## config.mk

```make
export PLATFORM = ihp-sg13g2
export DESIGN_NAME = compressed_fetch_aligner
export DESIGN_NICKNAME = d
export VERILOG_FILES = /design/src/rtl/compressed_fetch_aligner.sv
export SDC_FILE = /design/constraint.sdc
export NUM_CORES = 1
export LEC_CHECK = 0
export ABC_AREA = 0
export CAP_MARGIN = 20
export CORE_MARGIN = 18
export CORE_UTILIZATION = 60
export CTS_CLUSTER_DIAMETER = 150
export DETAILED_ROUTE_END_ITERATION = 10
export DONT_BUFFER_PORTS = 1
export PLACE_DENSITY = 0.86
export SLEW_MARGIN = 20
export SYNTH_ARGS = -nofsm -noshare
export SYNTH_HDL_FRONTEND = slang
export SYNTH_SLANG_ARGS = --single-unit
```

## constraint.sdc

```tcl
create_clock -name Clock -period 2.85 [get_ports Clock]
set_input_delay 0.285 -clock Clock [delete_from_list [all_inputs] [get_ports Clock]]
set_output_delay 0.285 -clock Clock [all_outputs]
set_load 0.05 [all_outputs]
```

## src/rtl/compressed_fetch_aligner.sv

```systemverilog
// Realigns a 32-bit word fetch stream into 16/32-bit instructions via a 4-parcel FIFO.
// Define FETCH_BYPASS_EN to forward a fetch response straight to the decoder when the FIFO is empty.
module compressed_fetch_aligner #(
    parameter logic [31:0] RESET_PC = 32'h0000_0000
) (
    input  logic        Clock,
    input  logic        ResetN,
    input  logic        Redirect,
    input  logic [31:0] RedirectPc,
    output logic        FetchReq,
    output logic [29:0] FetchAddr,
    input  logic        FetchAck,
    input  logic [31:0] FetchData,
    output logic        InstrValid,
    input  logic        InstrReady,
    output logic [31:0] InstrOut,
    output logic        InstrCompressed,
    output logic [31:0] InstrPc
);

    localparam logic [1:0] IDLE    = 2'd0;
    localparam logic [1:0] WAIT    = 2'd1;
    localparam logic [1:0] DISCARD = 2'd2;

    logic [1:0]  state;
    logic [15:0] fifoMem [4];
    logic [1:0]  rdPtr;
    logic [1:0]  wrPtr;
    logic [2:0]  count;
    logic        skipHalf;

    logic        ackAccept;
    logic        transfer;
    logic [15:0] respLo;
    logic [15:0] respHi;
    logic [1:0]  respCount;
    logic [1:0]  respUsed;
    logic [1:0]  pushCount;
    logic [1:0]  popCount;
    logic [15:0] pushFirst;
    logic [15:0] headParcel;
    logic [15:0] nextParcel;
    logic        headCompressed;
    logic        fifoValid;
    logic        bypassValid;
    logic [31:0] bypassInstr;
    logic        unusedPcLsb;

    assign unusedPcLsb = RedirectPc[0];

    assign FetchReq = (state == WAIT);

    // A response is only consumed in WAIT; a redirect in the same cycle throws it away.
    assign ackAccept = (state == WAIT) && FetchAck && !Redirect;
    assign respLo    = skipHalf ? FetchData[31:16] : FetchData[15:0];
    assign respHi    = FetchData[31:16];
    assign respCount = skipHalf ? 2'd1 : 2'd2;

    assign headParcel     = fifoMem[rdPtr];
    assign nextParcel     = fifoMem[rdPtr + 2'd1];
    assign headCompressed = (headParcel[1:0] != 2'b11);
    assign fifoValid      = (count != 3'd0) && (headCompressed || (count >= 3'd2));

`ifdef FETCH_BYPASS_EN
    logic respLoCompressed;

    assign respLoCompressed = (respLo[1:0] != 2'b11);
    // A lone upper half of a 32-bit instruction cannot be forwarded and goes into the FIFO.
    assign bypassValid = ackAccept && (count == 3'd0) && (respLoCompressed || !skipHalf);
    assign bypassInstr = respLoCompressed ? {16'h0000, respLo} : {respHi, respLo};
`else
    assign bypassValid = 1'b0;
    assign bypassInstr = 32'h0000_0000;
`endif

    always_comb begin
        InstrValid      = 1'b0;
        InstrOut        = 32'h0000_0000;
        InstrCompressed = 1'b0;
        if (bypassValid) begin
            InstrValid      = 1'b1;
            InstrOut        = bypassInstr;
            InstrCompressed = (bypassInstr[1:0] != 2'b11);
        end else if (fifoValid) begin
            InstrValid      = 1'b1;
            InstrCompressed = headCompressed;
            InstrOut        = headCompressed ? {16'h0000, headParcel} : {nextParcel, headParcel};
        end
    end

    assign transfer = InstrValid && InstrReady && !Redirect;

    always_comb begin
        popCount  = 2'd0;
        respUsed  = 2'd0;
        pushCount = 2'd0;
        if (transfer) begin
            if (bypassValid) begin
                respUsed = InstrCompressed ? 2'd1 : 2'd2;
            end else begin
                popCount = InstrCompressed ? 2'd1 : 2'd2;
            end
        end
        if (ackAccept) begin
            pushCount = respCount - respUsed;
        end
    end

    // Parcels not taken by the bypass path are stored in arrival order.
    assign pushFirst = (respUsed == 2'd0) ? respLo : respHi;

    always_ff @(posedge Clock) begin
        if (pushCount != 2'd0) begin
            fifoMem[wrPtr] <= pushFirst;
        end
        if (pushCount == 2'd2) begin
            fifoMem[wrPtr + 2'd1] <= respHi;
        end
    end

    always_ff @(posedge Clock or negedge ResetN) begin
        if (!ResetN) begin
            state     <= IDLE;
            count     <= 3'd0;
            rdPtr     <= 2'd0;
            wrPtr     <= 2'd0;
            FetchAddr <= RESET_PC[31:2];
            InstrPc   <= RESET_PC;
            skipHalf  <= RESET_PC[1];
        end else if (Redirect) begin
            count     <= 3'd0;
            rdPtr     <= 2'd0;
            wrPtr     <= 2'd0;
            FetchAddr <= RedirectPc[31:2];
            InstrPc   <= {RedirectPc[31:1], 1'b0};
            skipHalf  <= RedirectPc[1];
            // An outstanding request must still be answered before a new one is issued.
            case (state)
                WAIT:    state <= FetchAck ? IDLE : DISCARD;
                DISCARD: state <= FetchAck ? IDLE : DISCARD;
                default: state <= IDLE;
            endcase
        end else begin
            case (state)
                IDLE: begin
                    if (count <= 3'd2) begin
                        state <= WAIT;
                    end
                end
                WAIT: begin
                    if (FetchAck) begin
                        state     <= IDLE;
                        FetchAddr <= FetchAddr + 30'd1;
                        skipHalf  <= 1'b0;
                    end
                end
                DISCARD: begin
                    if (FetchAck) begin
                        state <= IDLE;
                    end
                end
                default: state <= IDLE;
            endcase
            count <= count + {1'b0, pushCount} - {1'b0, popCount};
            rdPtr <= rdPtr + popCount;
            wrPtr <= wrPtr + pushCount;
            if (transfer) begin
                InstrPc <= InstrPc + (InstrCompressed ? 32'd2 : 32'd4);
            end
        end
    end

endmodule

```

# Word-level counts from Yosys, hierarchy flattened
# Memory sizes are Yosys's and may differ from the RTL's.
# Cells that the tools add are included.
# totals
regBits	72
ramBits	64
input_bits	69
out_inout_bits	97
elab_cells	71
mem_count	1
# mem_list
name	depth	width	read_ports	rd_clocked_by_memory_dff	write_ports	line	source
fifoMem	4	16	2	0	2	26	logic [15:0] fifoMem [4];
# op_classes
add_sub_neg	8
order_cmp	2
eq_ne	6
mux	31
n_reduce_logical	16
# op_table
op	n
$mux 32	4
$mux 30	3
$add 32x3->32	1
$add 30x1->30 const B	1
$mux 2	11
$mux 16	1
$mux 1	9
$reduce_bool 2->1	4
$mux 3	2
$logic_and 1x1->1	5
$add 2x1->2 const B	2
$add 2x2->2	2
$eq 2x2->1 const B	2
$pmux 2 s2	1
$reduce_and 2->1	2
$add 3x2->3	1
$ge 3x2->1 const B	1
$le 3x2->1 const B	1
$ne 3x1->1 const B	1
$ne 3x3->1 const B	1
$reduce_bool 3->1	1
$sub 3x2->3	1
$eq 2x1->1 const B	1
$logic_not 2->1	1
4 further kinds	4

# Longest topological paths before layout
# Gate-level depths: netlist of run 1.
# An unclocked memory read counts as a cell.
# logic_depth
ltp_word	10
mapped_depth	12
ltp_nobuf	7

# Least setup slack after synthesis of run 1
# OpenSTA, ideal clock, no wires.
# synth_path
path_type	register -> output
start	register rdPtr[0]
end	output InstrOut[10]
arrival_ns	1.491
t_required_ns	2.565
slack_ns	1.074
stages_incl_launch_ff	12
n_path_buf	6
cell_sequence	dfrbpq_1 -> buf_8 -> mux4_1 -> buf_4 -> a21o_1 -> buf_2 -> and2_1 -> buf_4 -> inv_1 -> buf_4 -> buf_2 -> and2_1
# synth_via
elab_chain_len	5
elab_cells_between_ends	6
cone_classes	1 x eq/ne; 2 x mux; 2 x reduce/logical; 1 x memory
# synth_lines
element	line	source
start: declaration	27	logic [1:0] rdPtr;
start signal: assignment	165	rdPtr <= rdPtr + popCount;
$mem_v2 4x16 (*)	n/a	
$ne 2x2->1	61	assign headCompressed = (headParcel[1:0] != 2'b11);
$logic_or 1x1->1	62	assign fifoValid = (count != 3'd0) && (headCompressed || (count >= 3'd2));
$logic_and 1x1->1	62	
$mux 32 (*)	84	end else if (fifoValid) begin
end: declaration	16	output logic [31:0] InstrOut,
# Mark *: on every way between the ends. The rest lies on a longest branch, timed or not.

# Worst setup path in the final report of run 1
# layout_path
start	register rdPtr[0]
end	output InstrOut[1]
# The elaborated chain is that of the path after synthesis.

==> impl_metrics.json, run 1 <==
{
  "status": "finished with violations",
  "violations": "max-fanout violations",
  "post-route-util": 0.708,
  "ys_seq_elements": 135,
  "cp-start-kind": "flop",
  "yosys.area_share.simple": 0.202,
  "setup_tns_ns": 0,
  "cts_root_buffer": "buf_8",
  "peakVddDrop_uv": 7680,
  "yosysTopAreaCell": "dfrbpq_1",
  "num_antenna_cells": 0,
  "register_area_mm2": 0.00661,
  "grt_pass1_vias": 6672,
  "core_area_mm2": 0.0243,
  "detail-route-antenna-nets": 0,
  "hold_viol_final": 0,
  "cp_data_arrival_time_ns": 2.13,
  "syn2layout_area_growth_pct": 16.2,
  "synth_compound_area_frac": 0.102,
  "max_stage_delay_ns": 0.32,
  "ys.flop_type": "dfrbpq_1",
  "syn_area_mm2": 0.0148,
  "hold_path.startpoint": "Redirect",
  "drtIter0Drc": 560,
  "use_metal4": 0.00300,
  "multi_input_area_mm2": 0.00740,
  "clkSinkCount": 135,
  "setup_violations": 0,
  "die_w_um": 193,
  "setup_ws_ns": 0.436,
  "reg2reg_from": "rdPtr[0]",
  "hold_class": "in2reg",
  "p_clk_frac": 0.283,
  "finalMaxSlewViolations": 0,
  "place_ws_ns": 0.708,
  "fin_cells": 1015,
  "wl_per_cell_um": 33.0,
  "hpwlAfterDp_um": 24100,
  "avgSynthCellArea_um2": 17.1,
  "seq_area_frac_synth": 0.447,
  "cts.repair.resized": 0,
  "slowest_stage": "dfrbpq_1",
  "rsz0062_at_grt": "no",
  "grt-ovfl-total": 0,
  "synth_comb_area_leader": "simple AND/OR/NAND/NOR gates",
  "critical-path-top-delay-family": "buffers and inverters",
  "antenna_found_initial": 0,
  "die_y_um": 193,
  "synth_cell_types": 33,
  "num_rows": 41,
  "slew_headroom": 0.778,
  "worstSetupStartpoint": "rdPtr[0]",
  "drc": 0,
  "maxCapViolCount": 0,
  "cts_tree": "built",
  "initial_core_util": 0.610,
  "critPathCaptureType": "output port",
  "power_density_mw_per_mm2": 489,
  "die_area_mm2": 0.0372,
  "cts_buffer_depth": 3,
  "fin_crit_ns": 2.41,
  "clock_latency_ns": 0.37,
  "synth.area.mux_share": 0.140,
  "drive_gt1_frac": 0.0591,
  "cp_num_buf_inv": 3,
  "num_vias": 7063,
  "swShare": 0.280,
  "skew_ns": 0.00784,
  "synth.top_cell.area_share": 0.447,
  "path_clk_slew_ns": 0.02,
  "firstDrtPassIters": 5,
  "max_freq_mhz": 414,
  "grt_max_degree": 72,
  "routed_wl_um": 33500,
  "grt.metal2_usage": 0.308,
  "power.switching_mw": 2.36,
  "total_power_mw": 8.40,
  "path_max_fanout": 8,
  "p_int_mw": 6.05,
  "cts_buffers": 49,
  "final_common_cell": "dfrbpq_1",
  "drv_fanout": 1,
  "grt_pass1_wl_um": 49300,
  "p_seq_frac": 0.453,
  "post-place-cells": 941,
  "pin_count": 166,
  "cp_cell_sequence": "mux4_1, buf_1, a21o_1, and2_1, inv_1, buf_1, and2_1",
  "htree_levels": 5,
  "metal3_usage": 0.171,
  "nFillCells": 1038,
  "final_cell_mix": "135 x dfrbpq_1, 98 x a21oi_1, 87 x nand2_1",
  "fin_nets": 1079,
  "grt_most_used_layer": "Metal2",
  "gp_congestion": 0.528,
  "combPwrFrac": 0.264,
  "synth_top_cells_by_area": "dfrbpq_1 45%, mux4_1 8.2%, a21oi_1 6.0%, mux2_1 5.8%, nand2_1 4.3%",
  "worstSetupPathType": "reg2out",
  "grt.total_usage": 0.117,
  "synth_xor_area_frac": 0.0559,
  "tap_cells": 0,
  "static-leakage-power_nw": 574,
  "port-buffer-count": 0,
  "ys_warn_count": 1,
  "worst_pin_slew_ns": 0.557,
  "required_ns": 2.57,
  "post-route-period-util": 0.847,
  "netlist_instances": 865,
  "viasPerCell": 6.96
}
[cell type report]
| type | count | share of cell area |
|---|---|---|
| multi-input combinational | 632 | 0.431 |
| tie | 65 | 0.0275 |
| clock inverter | 7 | 0.00222 |
| inverter | 23 | 0.00729 |
| timing repair buffer | 104 | 0.0596 |
| sequential | 135 | 0.385 |
| clock buffer | 49 | 0.0875 |
[worst paths after layout]
path	to	slack, ns	cells past startpoint
setup / recovery	InstrOut[1]	0.44	7
hold / removal	FetchAddr[16]	0.01	1
setup reg to reg	InstrPc[9]	0.66	8
hold reg to reg	state[0]	0.28	1
max in group asynchronous	FetchAddr[24]	2.78	0
min in group asynchronous	count[1]	0.03	0
[synth_stat cells, types with 24 or more instances]
library cell  number
nand2_1           87
nor2_1            65
nand3_1           25
mux4_1            32
xnor2_1           38
and2_1            29
a21oi_1           98
a22oi_1           33
dfrbpq_1         135
nor2b_1           58
nand4_1           24
mux2_1            47
buf_1             56
[layer usage]
metal	routed length (µm)	vias up	part of all wire
Metal4	2100	5	0.063
Metal5	36	-	0.0011
Metal3	14100	319	0.42
Metal2	17200	3341	0.51
Metal1	-	3398	-
[worst reg2reg max path, delay by kind of cell, from the launching register on]
kind	cells	stage delay [ns]
compound gates	2	0.63
flops	1	0.32
buf+inv	3	0.58
xor+xnor	1	0.13
mux	2	0.42
[per-stage QoR]
step | hold WS, ns | cell area (µm²)
after floorplan | 0.255 | 15200
after detailed placement | 0.282 | 15400
after CTS | 0.000433 | 17100
final | 0.0123 | 17200
after global routing | 0.000218 | 17200
after global placement | 0.275 | 15400
[power by group through the flow]
stage	Clock (mW)	Sequential, mW	Combinational (mW)
3_3_place_gp	0	3.79	2.11
5_1_grt	2.48	3.85	2.36
3_5_place_dp	0	3.82	2.16
6_report	2.38	3.81	2.22
2_1_floorplan	0	3.66	1.81
4_1_cts	2.37	3.80	2.20
[sequential cells by signal (all words and copies together) (netlist names)]
| signal | flops |
|---|---|
| wrPtr | 2 |
| fifoMem | 64 |
| InstrPc | 31 |
| FetchAddr | 30 |
| count | 3 |
| skipHalf | 1 |
| rdPtr | 2 |
| state | 2 |
[kinds of logic (layout without fill, tap and decap cells)]
kind of cell    Yosys count  after routing
simple gates            341            341
compound gates          155            155
flops                   135            135
buf+inv                  96            183
mux                      79             79
xor+xnor                 57             57
other cells               2             65
[timing repair]
action,4_1_cts,5_1_grt
hold buffers,11,6
setup buffers,0,0
endpoints found under the hold margin,19,7
(Power assumes the default switching activity.)
==> run 2: changes to the inputs <==
--- a/config.mk
+++ b/config.mk
@@ -5,10 +5,10 @@
 export SDC_FILE = /design/constraint.sdc
 export NUM_CORES = 1
 export LEC_CHECK = 0
-export ABC_AREA = 0
+export ABC_AREA = 1
 export CAP_MARGIN = 20
 export CORE_MARGIN = 18
-export CORE_UTILIZATION = 60
+export CORE_UTILIZATION = 57
 export CTS_CLUSTER_DIAMETER = 150
 export DETAILED_ROUTE_END_ITERATION = 10
 export DONT_BUFFER_PORTS = 1
==> constraint.sdc (replaced) <==
create_clock -name Clock -period 2.2 [get_ports Clock]
set_input_delay 0.22 -clock Clock [delete_from_list [all_inputs] [get_ports Clock]]
set_output_delay 0.22 -clock Clock [all_outputs]
set_load 0.05 [all_outputs]
==> impl_metrics.json, run 2 <==
{
  "synth_most_common_cell": "inv_1",
  "regToRegSetupSlack_ns": -0.77,
  "num_antenna_cells": 0,
  "p_seq_frac": 0.395,
  "setup_violations": 29,
  "setup_ws_ns": -0.765,
  "core_area_mm2": 0.0255,
  "tap_cells": 0,
  "swShare": 0.358,
  "post-route-period-util": 1.35,
  "grt_pass1_wl_um": 74800,
  "pin_count": 166,
  "whs_path_depth": 3,
  "path_max_fanout": 2,
  "violations": "max-fanout violations, negative setup slack",
  "ys_seq_elements": 135,
  "p_int_mw": 7.99,
  "final_common_cell": "buf_1",
  "wl_per_cell_um": 34.1,
  "avgSynthCellArea_um2": 13.8,
  "synth_top_cells_by_area": "dfrbpq_1 45%, a22oi_1 8.4%, a21oi_1 7.5%, o21ai_1 6.6%, inv_1 6.1%",
  "top_regs": "fifoMem x64, InstrPc x31, FetchAddr x30",
  "fin_nets": 1552,
  "max_freq_mhz": 337,
  "rsz0062_at_grt": "yes",
  "grt.total_usage": 0.170,
  "hold_viol_final": 0,
  "viasPerCell": 7.05,
  "cp_common_cell": "buf_1",
  "fin_cells": 1489,
  "port-buffer-count": 0,
  "cp_data_arrival_time_ns": 3.19,
  "reg2reg_depth": 36,
  "drc": 0,
  "hold_end": "FetchAddr[6]",
  "die_w_um": 197,
  "hold_path.startpoint": "Redirect",
  "reg2reg_from": "FetchAddr[1]",
  "power.switching_mw": 4.47,
  "synth_cell_types": 32,
  "worst_pin_slew_ns": 0.378,
  "wl_metal2_um": 22100,
  "cts_buffer_depth": 3,
  "cts_buffers": 49,
  "firstDrtPassIters": 5,
  "antenna_found_initial": 0,
  "detail-route-antenna-nets": 0,
  "die_y_um": 197,
  "skew_ns": 0.0167,
  "path_clk_slew_ns": 0.03,
  "metal3RoutedLength_um": 19100,
  "grt_pass1_vias": 9931,
  "cts_root_buffer": "buf_8",
  "status": "finished with violations",
  "ys_top_cells_by_count": "166 x inv_1, 135 x dfrbpq_1, 123 x a21oi_1",
  "largest_reg_flops": 64,
  "cts_tree": "built",
  "p_clk_frac": 0.255,
  "drtIter0Drc": 1319,
  "initial_core_util": 0.581,
  "wl_metal4_um": 9450,
  "hold_slack_ns": 0.000818,
  "seq_area_frac_synth": 0.446,
  "syn2layout_area_growth_pct": 35.3,
  "gp_congestion": 0.583,
  "num_rows": 42,
  "finalMaxSlewViolations": 0,
  "drive_gt1_frac": 0.127,
  "fin_crit_ns": 2.97,
  "ys_warn_count": 1,
  "peakVddDrop_uv": 18200,
  "yosysTopAreaCell": "dfrbpq_1",
  "routed_wl_um": 50800,
  "htree_levels": 5,
  "setup_tns_ns": -11.73,
  "worstSetupPathType": "reg2reg",
  "slew_headroom": 0.849,
  "slowest_stage": "dfrbpq_2",
  "synth.top_cell.area_share": 0.446,
  "maxCapViolCount": 0,
  "power_density_mw_per_mm2": 622,
  "static-leakage-power_nw": 534,
  "syn_area_mm2": 0.0148,
  "final_cell_mix": "260 x buf_1, 167 x inv_1, 130 x dfrbpq_1",
  "required_ns": 2.43,
  "max_stage_delay_ns": 0.20,
  "clock_latency_ns": 0.37,
  "top_register": "fifoMem",
  "grt_max_degree": 59,
  "post-place-cells": 1275,
  "reg2reg_to": "FetchAddr[11]",
  "drv_fanout": 1,
  "critPathCaptureType": "flop",
  "nFillCells": 939,
  "ys.flop_type": "dfrbpq_1",
  "num_vias": 10492,
  "grt-ovfl-total": 0,
  "die_area_mm2": 0.0389,
  "hold_class": "in2reg",
  "hpwlAfterDp_um": 27900,
  "combPwrFrac": 0.350,
  "cp-start-kind": "flop",
  "clkSinkCount": 135,
  "netlist_instances": 1071
}
## run 2: cell types whose count changed in the layout (fill, tap and decap cells not counted), sizes merged, moves of 28 or more
cell	delta
o21ai	+94
inv	+146
mux2	-45
nand2	+45
buf	+232
mux4	-32
a22oi	+82
nor2b	-54
dlygate4sd3	+28
## run 2: stage by stage
step	total power, mW	setup slack, ns	utilization	cell area [µm²]
floorplan	7.32	-0.476	-	15300
CTS	12.0	-0.358	0.785	20000
detailed placement	8.77	-0.327	0.655	16700
global route	12.9	-0.941	0.785	20000
global placement	8.66	-0.180	0.655	16700
finish	12.5	-0.765	0.785	20000
## run 2: worst max-delay path by stage
stage                            start            end  cells after the start
after global placement        rdPtr[0]    InstrPc[30]                     20
final                     FetchAddr[1]  FetchAddr[11]                     36
after floorplan               rdPtr[0]    InstrPc[31]                     24
after CTS                 FetchAddr[2]  FetchAddr[29]                     30
after detailed placement  FetchAddr[1]  FetchAddr[29]                     30
after global routing      FetchAddr[1]  FetchAddr[11]                     36
## run 2: final cells by class
cell class / instances / area, µm² / share of cell area
Clock buffer: 50 / 1510 / 0.0754
Clock inverter: 7 / 38.1 / 0.00190
Inverter: 169 / 985 / 0.0491
Multi-Input combinational cell: 700 / 6770 / 0.338
Sequential cell: 135 / 6620 / 0.330
Tie cell: 65 / 472 / 0.0235
Timing Repair Buffer: 363 / 3650 / 0.182
## run 2: worst max-delay path: cells and delay by family (launching register included)
family	cells	cell delay, ns
compound gates	1	0.12
buf+inv	25	1.60
simple gates	9	0.76
flops	1	0.20
xor+xnor	1	0.10
## run 2: cells by family (layout without fill, tap and decap cells)
group                  count (synthesis)  count (layout)  share of synthesized area
flip-flops                           135             135                      0.446
AO/OA/AOI/OAI                        376             376                      0.254
multiplexers                           2               2                    0.00245
XOR/XNOR                              30              30                     0.0294
buffers and inverters                234             589                      0.103
AND/OR/NAND/NOR                      292             292                      0.164
other                                  2              65                   0.000980
## run 2: metal layers
metal / global-route usage / up-vias / part of all wire
Metal2: 0.430 / 4822 / 0.44
Metal3: 0.219 / 1138 / 0.38
Metal4: 0.0629 / 46 / 0.19
Metal5: 0 / - / 0.0034
Metal1: - / 4486 / -
## run 2: power groups by stage
stage	clock network, mW	logic [mW]	registers (mW)
floorplan	0	2.35	4.97
global placement	0	3.80	4.85
detailed placement	0	3.90	4.88
CTS	3.07	4.09	4.87
global route	3.28	4.63	4.97
finish	3.17	4.36	4.93
## run 2: what timing repair did
| item | in CTS | in global routing |
|---|---|---|
| hold buffers | 43 | 2 |
| setup buffers | 145 | 58 |
| endpoints found under the hold margin | 111 | 2 |
| setup endpoints to repair | 31 | 67 |
| pin swaps | 12 | 33 |
| resized for setup | 11 | 56 |
==> run 3: changes to the inputs <==
--- a/config.mk
+++ b/config.mk
@@ -8,11 +8,12 @@
 export ABC_AREA = 1
 export CAP_MARGIN = 20
 export CORE_MARGIN = 18
-export CORE_UTILIZATION = 57
+export CORE_UTILIZATION = 58
+export CTS_BUF_LIST = sg13g2_buf_4 sg13g2_buf_8
 export CTS_CLUSTER_DIAMETER = 150
 export DETAILED_ROUTE_END_ITERATION = 10
 export DONT_BUFFER_PORTS = 1
-export PLACE_DENSITY = 0.86
+export PLACE_DENSITY = 0.87
 export SLEW_MARGIN = 20
 export SYNTH_ARGS = -nofsm -noshare
 export SYNTH_HDL_FRONTEND = slang
==> impl_metrics.json, run 3 (synthesis results as in run 2) <==
{
  "status": "finished with violations",
  "violations": "max-fanout violations, negative setup slack",
  "cts_tree": "built",
  "drv_fanout": 1,
  "viasPerCell": 6.89,
  "required_ns": 2.37,
  "port-buffer-count": 0,
  "hpwlAfterDp_um": 27800,
  "grt_max_degree": 72,
  "hold_class": "in2async",
  "cp_data_arrival_time_ns": 3.15,
  "gp_congestion": 0.575,
  "skew_ns": 0.0144,
  "die_y_um": 196,
  "clock_latency_ns": 0.31,
  "path_clk_slew_ns": 0.03,
  "post-route-util": 0.734,
  "slowest_stage": "dfrbpq_2",
  "top_register": "fifoMem",
  "critPathCaptureType": "flop",
  "cts_root_buffer": "buf_8",
  "initial_core_util": 0.586,
  "grt-ovfl-total": 0,
  "place_ws_ns": -0.348,
  "tap_cells": 0,
  "rsz0062_at_grt": "yes",
  "setup_ws_ns": -0.783,
  "final_cell_mix": "213 x buf_1, 168 x inv_1, 130 x dfrbpq_1",
  "core_area_mm2": 0.0253,
  "drive_gt1_frac": 0.123,
  "nFillCells": 1055,
  "top_regs": "fifoMem x64, InstrPc x31, FetchAddr x30",
  "htree_levels": 5,
  "num_rows": 42,
  "worstSetupStartpoint": "FetchAddr[2]",
  "detail-route-antenna-nets": 0,
  "largest_reg_flops": 64,
  "cts_buffers": 49,
  "grt_pass1_vias": 8945,
  "firstDrtPassIters": 5,
  "num_vias": 9610,
  "max_freq_mhz": 335,
  "setup_tns_ns": -8.14,
  "cts_buffer_depth": 3,
  "cp_num_buf_inv": 2,
  "reg2reg_from": "FetchAddr[2]",
  "fin_crit_ns": 2.98,
  "total_power_mw": 11.5,
  "hold_slack_ns": 0.0128,
  "drc": 0,
  "critical-path-top-delay-family": "simple AND/OR/NAND/NOR gates",
  "static-leakage-power_nw": 576,
  "final_common_cell": "buf_1",
  "cp-start-kind": "flop",
  "cp_common_cell": "nand2_2",
  "worstSetupPathType": "reg2reg",
  "register_area_mm2": 0.00662,
  "grt.total_usage": 0.147,
  "wl_per_cell_um": 31.1,
  "clkSinkCount": 135,
  "syn2layout_area_growth_pct": 25.3,
  "fin_nets": 1457,
  "path_max_fanout": 2,
  "antenna_found_initial": 0,
  "hold_viol_final": 0,
  "max_stage_delay_ns": 0.18,
  "slew_headroom": 0.852,
  "drtIter0Drc": 1061,
  "post-route-period-util": 1.36,
  "worst_pin_slew_ns": 0.370,
  "finalMaxSlewViolations": 0,
  "maxCapViolCount": 0,
  "die_area_mm2": 0.0384,
  "power_density_mw_per_mm2": 620,
  "grt_pass1_wl_um": 64900,
  "routed_wl_um": 43300,
  "peakVddDrop_uv": 9410,
  "setup_violations": 24,
  "pin_count": 166,
  "num_antenna_cells": 0,
  "multi_input_area_mm2": 0.00673,
  "die_w_um": 196
}
==> run 3: changes by cell type in the layout (fill, tap and decap cells not counted), moves of 2 or more <==
cell           previous run  this run
buf_1                   260       213
buf_16                   16         0
buf_2                    22        14
buf_8                    66        82
dlygate4sd3_1            45         4
inv_2                     4         7
inv_4                     3         0
nand2_1                  96       101
nand2_2                  36        31
nor2_1                   63        65
nor2_2                   19        17
==> run 3: metal layers <==
layer,part of all wire,global-route usage,up-vias,wire [µm]
Metal3,0.40,0.206,910,17300
Metal2,0.45,0.378,4360,19600
Metal1,-,-,4310,-
Metal4,0.15,0.0299,30,6300
Metal5,0.0039,0,-,169
==> run 3: layout make-up <==
class                           instances  share of cell area
Multi-Input combinational cell        700               0.362
Sequential cell                       135               0.357
Timing Repair Buffer                  268               0.139
Clock buffer                           49              0.0622
Inverter                              169              0.0525
Tie cell                               65              0.0254
Clock inverter                          8             0.00234
==> run 3: final timing paths <==
kind,endpoint,slack [ns],depth (start not counted)
max reg2reg,FetchAddr[28],-0.78,31
min reg2reg,fifoMem[1][8],0.29,2
max in group asynchronous,FetchAddr[22],1.59,1
min,InstrPc[26],0.01,0
min in group Clock,fifoMem[3][12],0.03,2
max,FetchAddr[28],-0.78,31
==> run 3: through the flow <==
stage / cells / instance area, µm²
floorplan: 1134 / 15300
global placement: 1271 / 16700
detailed placement: 1271 / 16700
CTS: 1425 / 18700
global route: 1394 / 18600
finish: 1394 / 18600
==> run 3: timing repair <==
item | CTS | global route
setup buffers | 102 | 35
hold endpoints to repair | 3 | 9
resized for setup | 13 | 32
pin swaps | 11 | 42
endpoints found under the setup margin | 29 | 43
hold buffers | 1 | 3
==> run 3: power breakdown <==
group	internal, mW	total [mW]	switching [mW]
Combinational	1.48	4.10	2.62
Sequential	4.26	4.91	0.641
Clock	1.64	2.51	0.870
